File: src/rtl/id_ex_stage_pkg.sv
// Shared definitions for the ID/EX stage: ALUOp codes, forwarding selects
// and the control bundle loaded when a bubble enters EX.
package id_ex_stage_pkg;

    localparam int ALUOP_W = 5;

    // ALUOp codes, matching the ctrl_encode_def encoding.
    localparam logic [ALUOP_W-1:0] ALUOP_NOP   = 5'b00000;
    localparam logic [ALUOP_W-1:0] ALUOP_LUI   = 5'b00001;
    localparam logic [ALUOP_W-1:0] ALUOP_AUIPC = 5'b00010;
    localparam logic [ALUOP_W-1:0] ALUOP_ADD   = 5'b00011;
    localparam logic [ALUOP_W-1:0] ALUOP_SUB   = 5'b00100;

    typedef enum logic [1:0] {
        FWD_NONE = 2'd0,
        FWD_MEM  = 2'd1,
        FWD_WB   = 2'd2
    } fwd_sel_e;

    typedef struct packed {
        logic [ALUOP_W-1:0] aluop;
        logic               alusrc;
        logic               regwrite;
        logic               memread;
        logic               memwrite;
    } ex_ctrl_t;

    localparam ex_ctrl_t BUBBLE_CTRL = '{
        aluop:    ALUOP_NOP,
        alusrc:   1'b0,
        regwrite: 1'b0,
        memread:  1'b0,
        memwrite: 1'b0
    };

endpackage

File: src/rtl/id_ex_stage_fwd_unit.sv
// Forwarding select for one EX source operand: EX/MEM beats MEM/WB,
// and x0 is never forwarded.
module id_ex_stage_fwd_unit
    import id_ex_stage_pkg::*;
#(
    parameter int RA_W = 5
) (
    input  logic [RA_W-1:0] rs,
    input  logic            mem_regwrite,
    input  logic [RA_W-1:0] mem_rd,
    input  logic            wb_regwrite,
    input  logic [RA_W-1:0] wb_rd,
    output logic [1:0]      sel
);

    // NOTE: every output of a combinational block gets a default first so no latch can be inferred.
    always_comb begin
        sel = FWD_NONE;
        if (mem_regwrite && (mem_rd != '0) && (mem_rd == rs)) begin
            sel = FWD_MEM;
        end else if (wb_regwrite && (wb_rd != '0) && (wb_rd == rs)) begin
            sel = FWD_WB;
        end
    end

endmodule

File: src/rtl/id_ex_stage.sv
// ID/EX pipeline register with load-use bubble insertion, flush/stall
// handling and EX-side operand forwarding for the ALU.
module id_ex_stage
    import id_ex_stage_pkg::*;
#(
    parameter int XLEN = 32,
    parameter int RA_W = 5
) (
    input  logic               clk,
    input  logic               rstn,
    input  logic               id_valid,
    input  logic [XLEN-1:0]    id_pc,
    input  logic [RA_W-1:0]    id_rs1,
    input  logic [RA_W-1:0]    id_rs2,
    input  logic               id_use_rs1,
    input  logic               id_use_rs2,
    input  logic [RA_W-1:0]    id_rd,
    input  logic [XLEN-1:0]    id_rdata1,
    input  logic [XLEN-1:0]    id_rdata2,
    input  logic [XLEN-1:0]    id_imm,
    input  logic [ALUOP_W-1:0] id_aluop,
    input  logic               id_alusrc,
    input  logic               id_regwrite,
    input  logic               id_memread,
    input  logic               id_memwrite,
    input  logic               flush,
    input  logic               mem_stall,
    input  logic               mem_regwrite,
    input  logic [RA_W-1:0]    mem_rd,
    input  logic [XLEN-1:0]    mem_result,
    input  logic               wb_regwrite,
    input  logic [RA_W-1:0]    wb_rd,
    input  logic [XLEN-1:0]    wb_result,
    output logic               stall,
    output logic               ex_valid,
    output logic [XLEN-1:0]    ex_pc,
    output logic [ALUOP_W-1:0] ex_aluop,
    output logic [RA_W-1:0]    ex_rd,
    output logic [XLEN-1:0]    ex_A,
    output logic [XLEN-1:0]    ex_B,
    output logic [XLEN-1:0]    ex_store_data,
    output logic               ex_regwrite,
    output logic               ex_memread,
    output logic               ex_memwrite
);

    typedef struct packed {
        logic [XLEN-1:0] pc;
        logic [RA_W-1:0] rs1;
        logic [RA_W-1:0] rs2;
        logic [RA_W-1:0] rd;
        logic [XLEN-1:0] rdata1;
        logic [XLEN-1:0] rdata2;
        logic [XLEN-1:0] imm;
    } ex_data_t;

    logic     valid_q;
    ex_ctrl_t ctrl_q;
    ex_data_t data_q;
    ex_ctrl_t id_ctrl;
    ex_data_t id_data;
    logic     lu;
    logic [1:0] sel1;
    logic [1:0] sel2;
    logic [XLEN-1:0] fwd1;
    logic [XLEN-1:0] fwd2;

    // The regfile write in WB lands on the same edge as this capture, so take it directly.
    always_comb begin
        id_ctrl = '{aluop: id_aluop, alusrc: id_alusrc, regwrite: id_regwrite,
                    memread: id_memread, memwrite: id_memwrite};
        id_data = '{pc: id_pc, rs1: id_rs1, rs2: id_rs2, rd: id_rd,
                    rdata1: id_rdata1, rdata2: id_rdata2, imm: id_imm};
        if (wb_regwrite && (wb_rd != '0) && (wb_rd == id_rs1)) begin
            id_data.rdata1 = wb_result;
        end
        if (wb_regwrite && (wb_rd != '0) && (wb_rd == id_rs2)) begin
            id_data.rdata2 = wb_result;
        end
    end

    assign lu = valid_q && ctrl_q.memread && (data_q.rd != '0) && id_valid &&
                ((id_use_rs1 && (id_rs1 == data_q.rd)) ||
                 (id_use_rs2 && (id_rs2 == data_q.rd)));

    assign stall = lu || mem_stall;

    // NOTE: sequential state is written only with non-blocking assignments.
    always_ff @(posedge clk or negedge rstn) begin
        if (!rstn) begin
            valid_q <= 1'b0;
            ctrl_q  <= BUBBLE_CTRL;
            data_q  <= '0;
        end else if (flush) begin
            valid_q <= 1'b0;
            ctrl_q  <= BUBBLE_CTRL;
            data_q  <= '0;
        end else if (mem_stall) begin
            valid_q <= valid_q;
        end else if (lu) begin
            valid_q <= 1'b0;
            ctrl_q  <= BUBBLE_CTRL;
            data_q  <= '0;
        end else begin
            valid_q <= id_valid;
            ctrl_q  <= id_ctrl;
            data_q  <= id_data;
        end
    end

    id_ex_stage_fwd_unit #(.RA_W(RA_W)) u_fwd1 (
        .rs           (data_q.rs1),
        .mem_regwrite (mem_regwrite),
        .mem_rd       (mem_rd),
        .wb_regwrite  (wb_regwrite),
        .wb_rd        (wb_rd),
        .sel          (sel1)
    );

    id_ex_stage_fwd_unit #(.RA_W(RA_W)) u_fwd2 (
        .rs           (data_q.rs2),
        .mem_regwrite (mem_regwrite),
        .mem_rd       (mem_rd),
        .wb_regwrite  (wb_regwrite),
        .wb_rd        (wb_rd),
        .sel          (sel2)
    );

    assign fwd1 = (sel1 == FWD_MEM) ? mem_result :
                  (sel1 == FWD_WB)  ? wb_result  : data_q.rdata1;
    assign fwd2 = (sel2 == FWD_MEM) ? mem_result :
                  (sel2 == FWD_WB)  ? wb_result  : data_q.rdata2;

    assign ex_valid      = valid_q;
    assign ex_pc         = data_q.pc;
    assign ex_aluop      = ctrl_q.aluop;
    assign ex_rd         = data_q.rd;
    assign ex_A          = fwd1;
    assign ex_B          = ctrl_q.alusrc ? data_q.imm : fwd2;
    assign ex_store_data = fwd2;
    assign ex_regwrite   = valid_q && ctrl_q.regwrite;
    assign ex_memread    = valid_q && ctrl_q.memread;
    assign ex_memwrite   = valid_q && ctrl_q.memwrite;

endmodule

File: config.mk
export PLATFORM = ihp-sg13g2
export DESIGN_NAME = id_ex_stage
export DESIGN_NICKNAME = d
export VERILOG_FILES = /design/src/rtl/id_ex_stage_pkg.sv /design/src/rtl/id_ex_stage_fwd_unit.sv /design/src/rtl/id_ex_stage.sv
export SDC_FILE = /design/constraint.sdc
export NUM_CORES = 1
export LEC_CHECK = 0
export ABC_CLOCK_PERIOD_IN_PS = 3100
export BUFFER_PORTS_ARGS = -buffer_cell sg13g2_buf_2
export CORE_MARGIN = 30
export CORE_UTILIZATION = 40
export DETAILED_ROUTE_END_ITERATION = 12
export PLACE_DENSITY = 0.62
export SLEW_MARGIN = 10
export SYNTH_ARGS = -nofsm -noshare
export SYNTH_HDL_FRONTEND = slang
export SYNTH_SLANG_ARGS = --single-unit
File: constraint.sdc
create_clock -name clk -period 3.1 [get_ports clk]
set_input_delay 0.155 -clock clk [delete_from_list [all_inputs] [get_ports clk]]
set_output_delay 0.155 -clock clk [all_outputs]
set_load 0.01 [all_outputs]
==> flow_summary.yaml, run 1 <==
grt:
  antenna_found_initial: 0
  grtUsageTotal_pct: 9.650
  grt_max_degree: 17
  grt_pass1_vias: 9768
  grt_overflow: 0
  grt_pass1_wl_um: 78990
cts:
  cts_buffer_depth: 3
  cts_tree: "done"
  ctsHtreeMaxLevel: 5
  root_buffer: "buf_8"
  clk_latency_ns: 0.37
  cts_buffers: 49
  ctsResizeCount: 0
  cts.sinks: 153
  path_clk_slew_ns: 0.03
timing:
  setup_viol: 0
  hold_violations: 0
  tightest_slew_ns: 0.7303
  finalCritPeriodShare_pct: 80.52
  max-slew-margin-rel_pct: 70.88
  drv_slew: 0
  finalCriticalPeriod_ns: 2.496
  whs_ns: 0.03317
  final.setup.tns_ns: 0
  fin_skew_ns: 0.005246
  timing.fmax_ghz: 0.4006
  rsz0062_at_grt: "false"
  drv_fanout: 1
floorplan:
  pin_count: 378
  initial_core_util_pct: 40.44
  dieHeight_um: 273.6
  core_area_um2: 45110
  placementRows: 56
  dieArea_um2: 74840
  die_w_um: 273.6
  nWellTaps: 0
route:
  wirelength_metal2_um: 30790
  avgRoutedWirePerCell_um: 37.34
  drc: 0
  drt_iter0_drc: 475
  ant_nets: 0
  dr_wl_metal3_um: 24770
  totalWireLength_um: 56610
  drtPass1Iterations: 5
  vias: 9272
  wl_metal4_um: 1062
  via_per_inst: 6.116
logic_synthesis:
  ys_ff_latch: 153
  synth_seq_area_share_pct: 41.09
  synthCells: 1050
  syn_area_um2: 18250
  yosysUniqueCellTypes: 29
  avgSynthCellArea_um2: 17.38
  ys_warn_count: 1
  syn-num-nets: 1285
run:
  drv_cap: 0
critical_path:
  cpMostUsedCell: "buf_2"
  critPathMaxFanout: 8
  reg2reg_slack_ns: 1.26
  crit_chain: "xnor2_1 -> nand3_1 -> nor4_2 -> buf_1 -> buf_2 -> mux2_2 -> mux2_1 -> buf_2"
  reg2reg_depth: 10
  cp_num_buf_inv: 3
  cp_top_family: "simple AND/OR/NAND/NOR gates"
  slowest_delay_ns: 0.62
  crit_arrival_ns: 2.34
  worstSetupPathType: "flop to output pin"
  r2r-start: "ex_rd[1]$_DFFE_PN0P_"
  end_kind: "output pin"
  crit_slowest_cell: "nor4_2"
  cp_data_required_time_ns: 2.94
  start_kind: "flop"
  reg2reg_to: "data_q[59]$_DFFE_PN0P_"
cells_and_area:
  syn_to_final_growth_pct: 26.87
  n_antenna_cell: 0
  final_util_pct: 51.31
  drive_above_1_share_pct: 31.20
  nFillCells: 2593
  finalNetCount: 1746
placement:
  finalWeightedCongestion: 0.5962
  port_buffers: 377
  dpl.hpwl_um: 47320
min_path:
  worstHoldStart: "id_imm[7]"
  hold_depth: 4
  hold_class: "input port to flop"
  min_to: "data_q[7]$_DFFE_PN0P_"
pwr:
  irDropWorstVdd_mv: 5.061
  power_density_nw_per_um2: 250.2
  p_leak_uw: 1.532
  power.total_uw: 5792
run_status:
  violations: "fanout limit"
  outcome: "finished with violations"
[worst reg2reg max path, stage delays in order, from the launching register on]
cell      delay [ns]
dfrbpq_1        0.24
nor4_1          0.23
nand2b_1        0.10
nand3_1         0.06
a21o_1          0.14
buf_1           0.21
buf_1           0.17
buf_1           0.17
buf_1           0.20
nand2_1         0.09
o21ai_1         0.11
[report_power, final]
group | internal (uW) | total (uW) | switching, uW
Sequential | 2800 | 2850 | 48.1
Combinational | 374 | 711 | 337
Clock | 1540 | 2230 | 698
[cells by family (layout without fill, tap and decap cells)]
family	after synthesis	in the layout	synth area share [%]
AO/OA/AOI/OAI	157	157	8.734
XOR/XNOR	38	38	3.024
buffers and inverters	143	609	7.848
flip-flops	153	153	41.09
multiplexers	224	224	22.60
AND/OR/NAND/NOR	335	335	16.71
[sequential cells by signal (all words and copies together) (netlist names)]
name / flops
data_q: 106
ex_pc: 32
ex_aluop: 5
ex_rd: 5
ctrl_q: 4
ex_valid: 1
[cells in the mapped netlist]
cell type,number,share of area (%)
buf_16,4,0.99
nor4_2,3,0.36
xnor2_1,16,1.3
nand2_1,66,2.6
a22oi_1,90,5.4
mux2_1,192,19
dfrbpq_1,153,41
inv_1,3,0.090
nor3_1,2,0.099
nor2b_1,92,4.6
nor2_1,89,3.5
a21o_1,1,0.070
or4_1,1,0.080
and2_1,3,0.15
xor2_1,22,1.8
buf_4,7,0.56
nand2b_1,2,0.099
buf_2,9,0.45
nor4_1,4,0.24
nand3b_1,62,4.3
mux2_2,32,3.5
o21ai_1,65,3.2
nand4_1,4,0.24
a21oi_2,1,0.080
nor3_2,1,0.090
buf_8,11,1.4
or2_1,1,0.050
nand3_1,5,0.25
buf_1,109,4.3
[through the flow]
stage / setup slack, ns / cells / area (um^2)
2_1_floorplan: 1.712 / 1050 / 18250
3_3_place_gp: 0.9895 / 1451 / 21460
3_5_place_dp: 0.9208 / 1451 / 21460
4_1_cts: 0.5099 / 1513 / 23100
5_1_grt: 0.3716 / 1516 / 23150
6_report: 0.6040 / 1516 / 23150
[metal layers]
metal / vias to the layer above / part of all wire (%) / global-route usage, %
Metal1: 4689 / - / -
Metal2: 4425 / 54 / 24.30
Metal3: 158 / 44 / 15.19
Metal4: 0 / 1.9 / 0.05257
Metal5: - / 0 / 0
[cell type report]
class                      instances  area, um^2  share of cell area, %
multi-input combinational        754        9319                  40.26
sequential                       153        7495                  32.38
timing repair buffer             550        4776                  20.63
clock buffer                      49        1504                  6.498
clock inverter                     7       38.10                 0.1646
inverter                           3       16.33                0.07054
[worst max-delay path by stage]
stage | slack [ns] | endpoint | from | cells past startpoint
after floorplan | 1.71 | ex_B[10] | data_q[104]$_DFFE_PN0P_ | 6
after global placement | 0.99 | ex_B[22] | mem_rd[3] | 9
after detailed placement | 0.92 | ex_B[21] | mem_rd[2] | 9
after CTS | 0.51 | ex_B[21] | data_q[104]$_DFFE_PN0P_ | 8
after global routing | 0.37 | ex_B[23] | data_q[104]$_DFFE_PN0P_ | 8
final | 0.60 | ex_B[21] | data_q[102]$_DFFE_PN0P_ | 8
[placed cells by master (no fill, tap or decap), types with 3 or more instances in the layout]
master	n
buf_2	387
mux2_1	192
buf_1	154
dfrbpq_1	153
nor2b_1	92
a22oi_1	90
nor2_1	89
nand2_1	66
o21ai_1	65
nand3b_1	62
buf_8	33
mux2_2	32
xor2_1	22
xnor2_1	16
buf_16	16
inv_1	10
dlygate4sd3_1	9
nand3_1	5
nor4_1	4
nand4_1	4
and2_1	3
nor4_2	3
[repair_timing]
item                                    CTS  global route
setup buffers                             0             0
endpoints found under the setup margin    0             0
hold buffers                              6             3
endpoints found under the hold margin     6             3
Note: power is estimated with default switching activity, not from simulation.
==> inputs of run 2 (changes only) <==
- ABC_CLOCK_PERIOD_IN_PS: 3100 -> 2600
- clock period: 3.1 -> 2.6 ns (I/O delays scaled with it)
==> flow_summary.yaml, run 2 (synthesis gave the netlist of run 1 again) <==
run_status:
  outcome: "finished with violations"
  violations: "fanout limit"
cts:
  ctsHtreeMaxLevel: 5
  clk_latency_ns: 0.37
  path_clk_slew_ns: 0.03
  cts_tree: "done"
  cts_buffers: 49
  hold_buffers: 73
  cts_buffer_depth: 3
  ctsResizeCount: 0
  postCtsSetupBuffers: 0
  cts.sinks: 153
  root_buffer: "buf_8"
timing:
  hold_violations: 0
  drv_slew: 0
  layout_setup_ws_ns: 0.2907
  drv_fanout: 1
  finalCriticalPeriod_ns: 2.309
  tightest_slew_ns: 0.5368
  fin_skew_ns: 0.006822
  final.setup.tns_ns: 0
  rsz0062_at_grt: "false"
  timing.fmax_ghz: 0.4330
  finalCritPeriodShare_pct: 88.82
  max-slew-margin-rel_pct: 78.59
  setup_viol: 0
min_path:
  hold_class: "input port to flop"
route:
  totalWireLength_um: 57820
  avgRoutedWirePerCell_um: 36.57
  via_per_inst: 6.120
  vias: 9676
  ant_nets: 0
  drc: 0
  drtPass1Iterations: 5
  drt_iter0_drc: 496
run:
  drv_cap: 0
critical_path:
  crit_arrival_ns: 2.18
  crit_slowest_cell: "nor4_2"
  slowest_delay_ns: 0.40
  cp_num_buf_inv: 3
  cpMostUsedCell: "buf_2"
  end_kind: "output pin"
  critPathMaxFanout: 8
  worstSetupPathType: "flop to output pin"
  cp_data_required_time_ns: 2.47
  crit_chain: "xnor2_1 -> nand3_1 -> nor4_2 -> buf_2 -> buf_1 -> mux2_2 -> mux2_1 -> buf_2"
  start_kind: "flop"
  cp_top_family: "buffers and inverters"
floorplan:
  die_w_um: 273.6
  core_area_um2: 45110
  pin_count: 378
  dieHeight_um: 273.6
  dieArea_um2: 74840
  placementRows: 56
  initial_core_util_pct: 40.44
  nWellTaps: 0
cells_and_area:
  finalNetCount: 1811
  n_antenna_cell: 0
  seq_area_um2: 7495
  top_register: "data_q"
  syn_to_final_growth_pct: 32.84
  nFillCells: 2513
  drive_above_1_share_pct: 30.36
  multi_input_area_um2: 9319
  largest_reg_flops: 106
  final_cell_mix: "buf_2, mux2_1, dfrbpq_1"
  layout_commonest_cell: "buf_2"
grt:
  grtUsageTotal_pct: 9.897
  grt_max_degree: 17
  antenna_found_initial: 0
  grt_pass1_vias: 10110
  grt_overflow: 0
  grt_pass1_wl_um: 81250
pwr:
  irDropWorstVdd_mv: 8.638
  p_leak_uw: 1.487
  power_density_nw_per_um2: 288.0
placement:
  dpl.hpwl_um: 47390
  post-place-ws_ns: 0.5054
  finalWeightedCongestion: 0.5995
  port_buffers: 377
==> run 2: cell count changes in the layout (fill, tap and decap cells not counted) <==
cell / change
dlygate4sd3_1: +66
buf_1: -8
buf_2: +6
buf_4: +1
==> run 2: layer usage <==
layer	GRT usage, %	vias up	routed length (um)
Metal3	15.06	221	24460
Metal2	25.65	4634	31660
Metal1	-	4819	-
Metal5	0	-	1
Metal4	0	2	1692
==> run 2: worst paths after layout <==
path / startpoint / endpoint / slack [ns] / cells after the start
worst max register to register: ex_rd[4]$_DFFE_PN0P_ / ex_pc[23]$_DFFE_PN0P_ / 0.81 / 9
max in group asynchronous: rstn / ex_pc[8]$_DFFE_PN0P_ / 1.37 / 6
min in group asynchronous: rstn / data_q[17]$_DFFE_PN0P_ / 0.34 / 2
worst min-delay path: id_imm[19] / data_q[19]$_DFFE_PN0P_ / 0.03 / 4
worst min register to register: data_q[63]$_DFFE_PN0P_ / data_q[63]$_DFFE_PN0P_ / 0.29 / 2
worst max-delay path: data_q[104]$_DFFE_PN0P_ / ex_B[20] / 0.29 / 8
==> run 2: power by group <==
| group | switching [uW] | internal (uW) |
|---|---|---|
| Sequential | 58.1 | 3330 |
| Clock | 839 | 1830 |
| Combinational | 415 | 499 |
| Total | 1310 | 5670 |
==> run 2: worst reg2reg max path, stage delays in order, from the launching register on <==
cell      delay, ns
dfrbpq_1       0.23
xor2_1         0.13
nor4_1         0.20
nand3_1        0.12
a21o_1         0.26
buf_2          0.20
buf_1          0.16
buf_1          0.19
a22oi_1        0.12
nor2_1         0.05
==> run 2: layout make-up <==
cell class | instances | area share [%]
flip-flops and latches | 153 | 30.93
inverters | 3 | 0.06738
clock inverters | 7 | 0.1572
repair buffers | 615 | 24.20
clock buffers | 49 | 6.206
multi-input cells | 754 | 38.45
==> run 2: per-stage QoR <==
stage          power, uW  utilization (%)  hold slack, ns  instance area, um^2  std cells
2_1_floorplan       3860                -          0.2270                18250       1050
3_3_place_gp        4248            47.59          0.2748                21470       1450
3_5_place_dp        4257            47.59          0.2809                21470       1450
4_1_cts             7007            53.65        0.004024                24200       1579
5_1_grt             7195            53.72        0.002890                24240       1581
6_report            6979            53.72         0.02977                24240       1581
==> inputs of run 3 (changes only) <==
- CORE_UTILIZATION: 40 -> 53
- PLACE_DENSITY: 0.62 -> 0.8
==> flow_summary.yaml, run 3 (synthesis gave the netlist of run 1 again) <==
route:
  avgRoutedWirePerCell_um: 35.99
  drtPass1Iterations: 5
  via_per_inst: 6.346
  vias: 9861
  ant_nets: 0
  totalWireLength_um: 55930
  drt_iter0_drc: 920
  drc: 0
timing:
  drv_slew: 0
  tightest_slew_ns: 0.5461
  max-slew-margin-rel_pct: 78.22
  timing.fmax_ghz: 0.4387
  rsz0062_at_grt: "false"
  drv_fanout: 1
  layout_setup_ws_ns: 0.3208
  whs_ns: 0.02078
  hold_violations: 0
  finalCriticalPeriod_ns: 2.279
  finalCritPeriodShare_pct: 87.66
  setup_viol: 0
  final.setup.tns_ns: 0
  fin_skew_ns: 0.008375
grt:
  antenna_found_initial: 0
  busiest_layer: "Metal2"
  use_metal4_pct: 0.5748
  grt_pass1_wl_um: 79450
  grt_pass1_vias: 9874
  grt_overflow: 0
  grtUsageTotal_pct: 11.69
  use_metal3_pct: 17.29
  grt_max_degree: 17
  grt_util_metal2_pct: 30.38
pwr:
  p_int_uw: 5641
  p_leak_uw: 0.8588
  p_switching_uw: 1305
  sequentialPowerShare_pct: 48.8
  power_density_nw_per_um2: 292.5
  swShare_pct: 18.79
  combPwrFrac_pct: 12.8
  p_clk_share_pct: 38.3
  irDropWorstVdd_mv: 9.486
run:
  drv_cap: 0
critical_path:
  end_kind: "output pin"
  worstSetupPathType: "flop to output pin"
  crit_arrival_ns: 2.15
  reg2reg_slack_ns: 0.77
  start_kind: "flop"
  cp_data_required_time_ns: 2.47
  critPathMaxFanout: 8
cells_and_area:
  largest_reg_flops: 106
  finalNetCount: 1784
  final_cell_mix: "buf_2, mux2_1, buf_1"
  syn_to_final_growth_pct: 30.19
  top_register: "data_q"
  n_antenna_cell: 0
  layout_commonest_cell: "buf_2"
  fin_area_um2: 23750
  nFillCells: 1580
  drive_above_1_share_pct: 30.24
run_status:
  violations: "fanout limit"
  outcome: "finished with violations"
cts:
  hold_buffers: 41
  path_clk_slew_ns: 0.03
  cts_buffer_depth: 3
  postCtsSetupBuffers: 0
  ctsResizeCount: 0
  cts_buffers: 49
  clk_latency_ns: 0.37
  cts_tree: "done"
  cts.sinks: 153
  root_buffer: "buf_8"
  ctsHtreeMaxLevel: 5
floorplan:
  dieHeight_um: 245.5
  dieArea_um2: 60290
  pin_count: 378
  die_w_um: 245.5
  placementRows: 49
  initial_core_util_pct: 53.17
  core_area_um2: 34320
  nWellTaps: 0
placement:
  post-place-ws_ns: 0.6638
  postPlaceCellArea_um2: 21460
  port_buffers: 377
  finalWeightedCongestion: 0.6112
  dpl.hpwl_um: 44330
min_path:
  hold_class: "input port to flop"
-- run 3: changes by cell type in the layout (fill, tap and decap cells not counted), sizes merged --
cell | previous run | this run
buf | 589 | 591
dlygate4sd3 | 75 | 46
-- run 3: power groups by stage --
stage | clock network, uW | logic [uW] | registers (uW)
after floorplan | 0 | 467 | 3390
after global placement | 0 | 814 | 3410
after detailed placement | 0 | 830 | 3410
after CTS | 2660 | 876 | 3390
after global routing | 2780 | 955 | 3400
final | 2660 | 891 | 3390
-- run 3: through the flow --
| step | power [uW] | instances | utilization (%) |
|---|---|---|---|
| 4_1_cts | 6925 | 1549 | 68.98 |
| 3_3_place_gp | 4229 | 1452 | 62.54 |
| 5_1_grt | 7131 | 1554 | 69.22 |
| 6_report | 6947 | 1554 | 69.22 |
| 3_5_place_dp | 4244 | 1452 | 62.54 |
| 2_1_floorplan | 3860 | 1050 | - |
-- run 3: critical path: stages, from the launching register on --
cell      delay (ns)
dfrbpq_1        0.25
xnor2_1         0.12
nand3_1         0.11
nor4_2          0.24
buf_1           0.31
buf_1           0.29
mux2_2          0.24
mux2_1          0.12
buf_2           0.10
-- run 3: metal layers --
layer / vias to the layer above / routed length [um]
Metal1: 4768 / -
Metal2: 4694 / 29610
Metal3: 388 / 23410
Metal4: 11 / 2845
Metal5: - / 59
-- run 3: final timing paths --
check / startpoint / to / cells after the start
worst min-delay path: id_imm[17] / data_q[17]$_DFFE_PN0P_ / 4
worst max register to register: ex_rd[1]$_DFFE_PN0P_ / data_q[36]$_DFFE_PN0P_ / 9
max in group asynchronous: rstn / data_q[103]$_DFFE_PN0P_ / 4
worst max-delay path: data_q[102]$_DFFE_PN0P_ / ex_B[20] / 8
worst min register to register: data_q[63]$_DFFE_PN0P_ / data_q[63]$_DFFE_PN0P_ / 2
min in group asynchronous: rstn / data_q[78]$_DFFE_PN0P_ / 1
-- run 3: cell type report --
cell class	instances	area [um^2]	area share [%]
Inverter	3	16.33	0.06874
Clock inverter	7	38.10	0.1604
Timing Repair Buffer	588	5382	22.66
Sequential cell	153	7495	31.55
Multi-Input combinational cell	754	9319	39.23
Clock buffer	49	1504	6.332
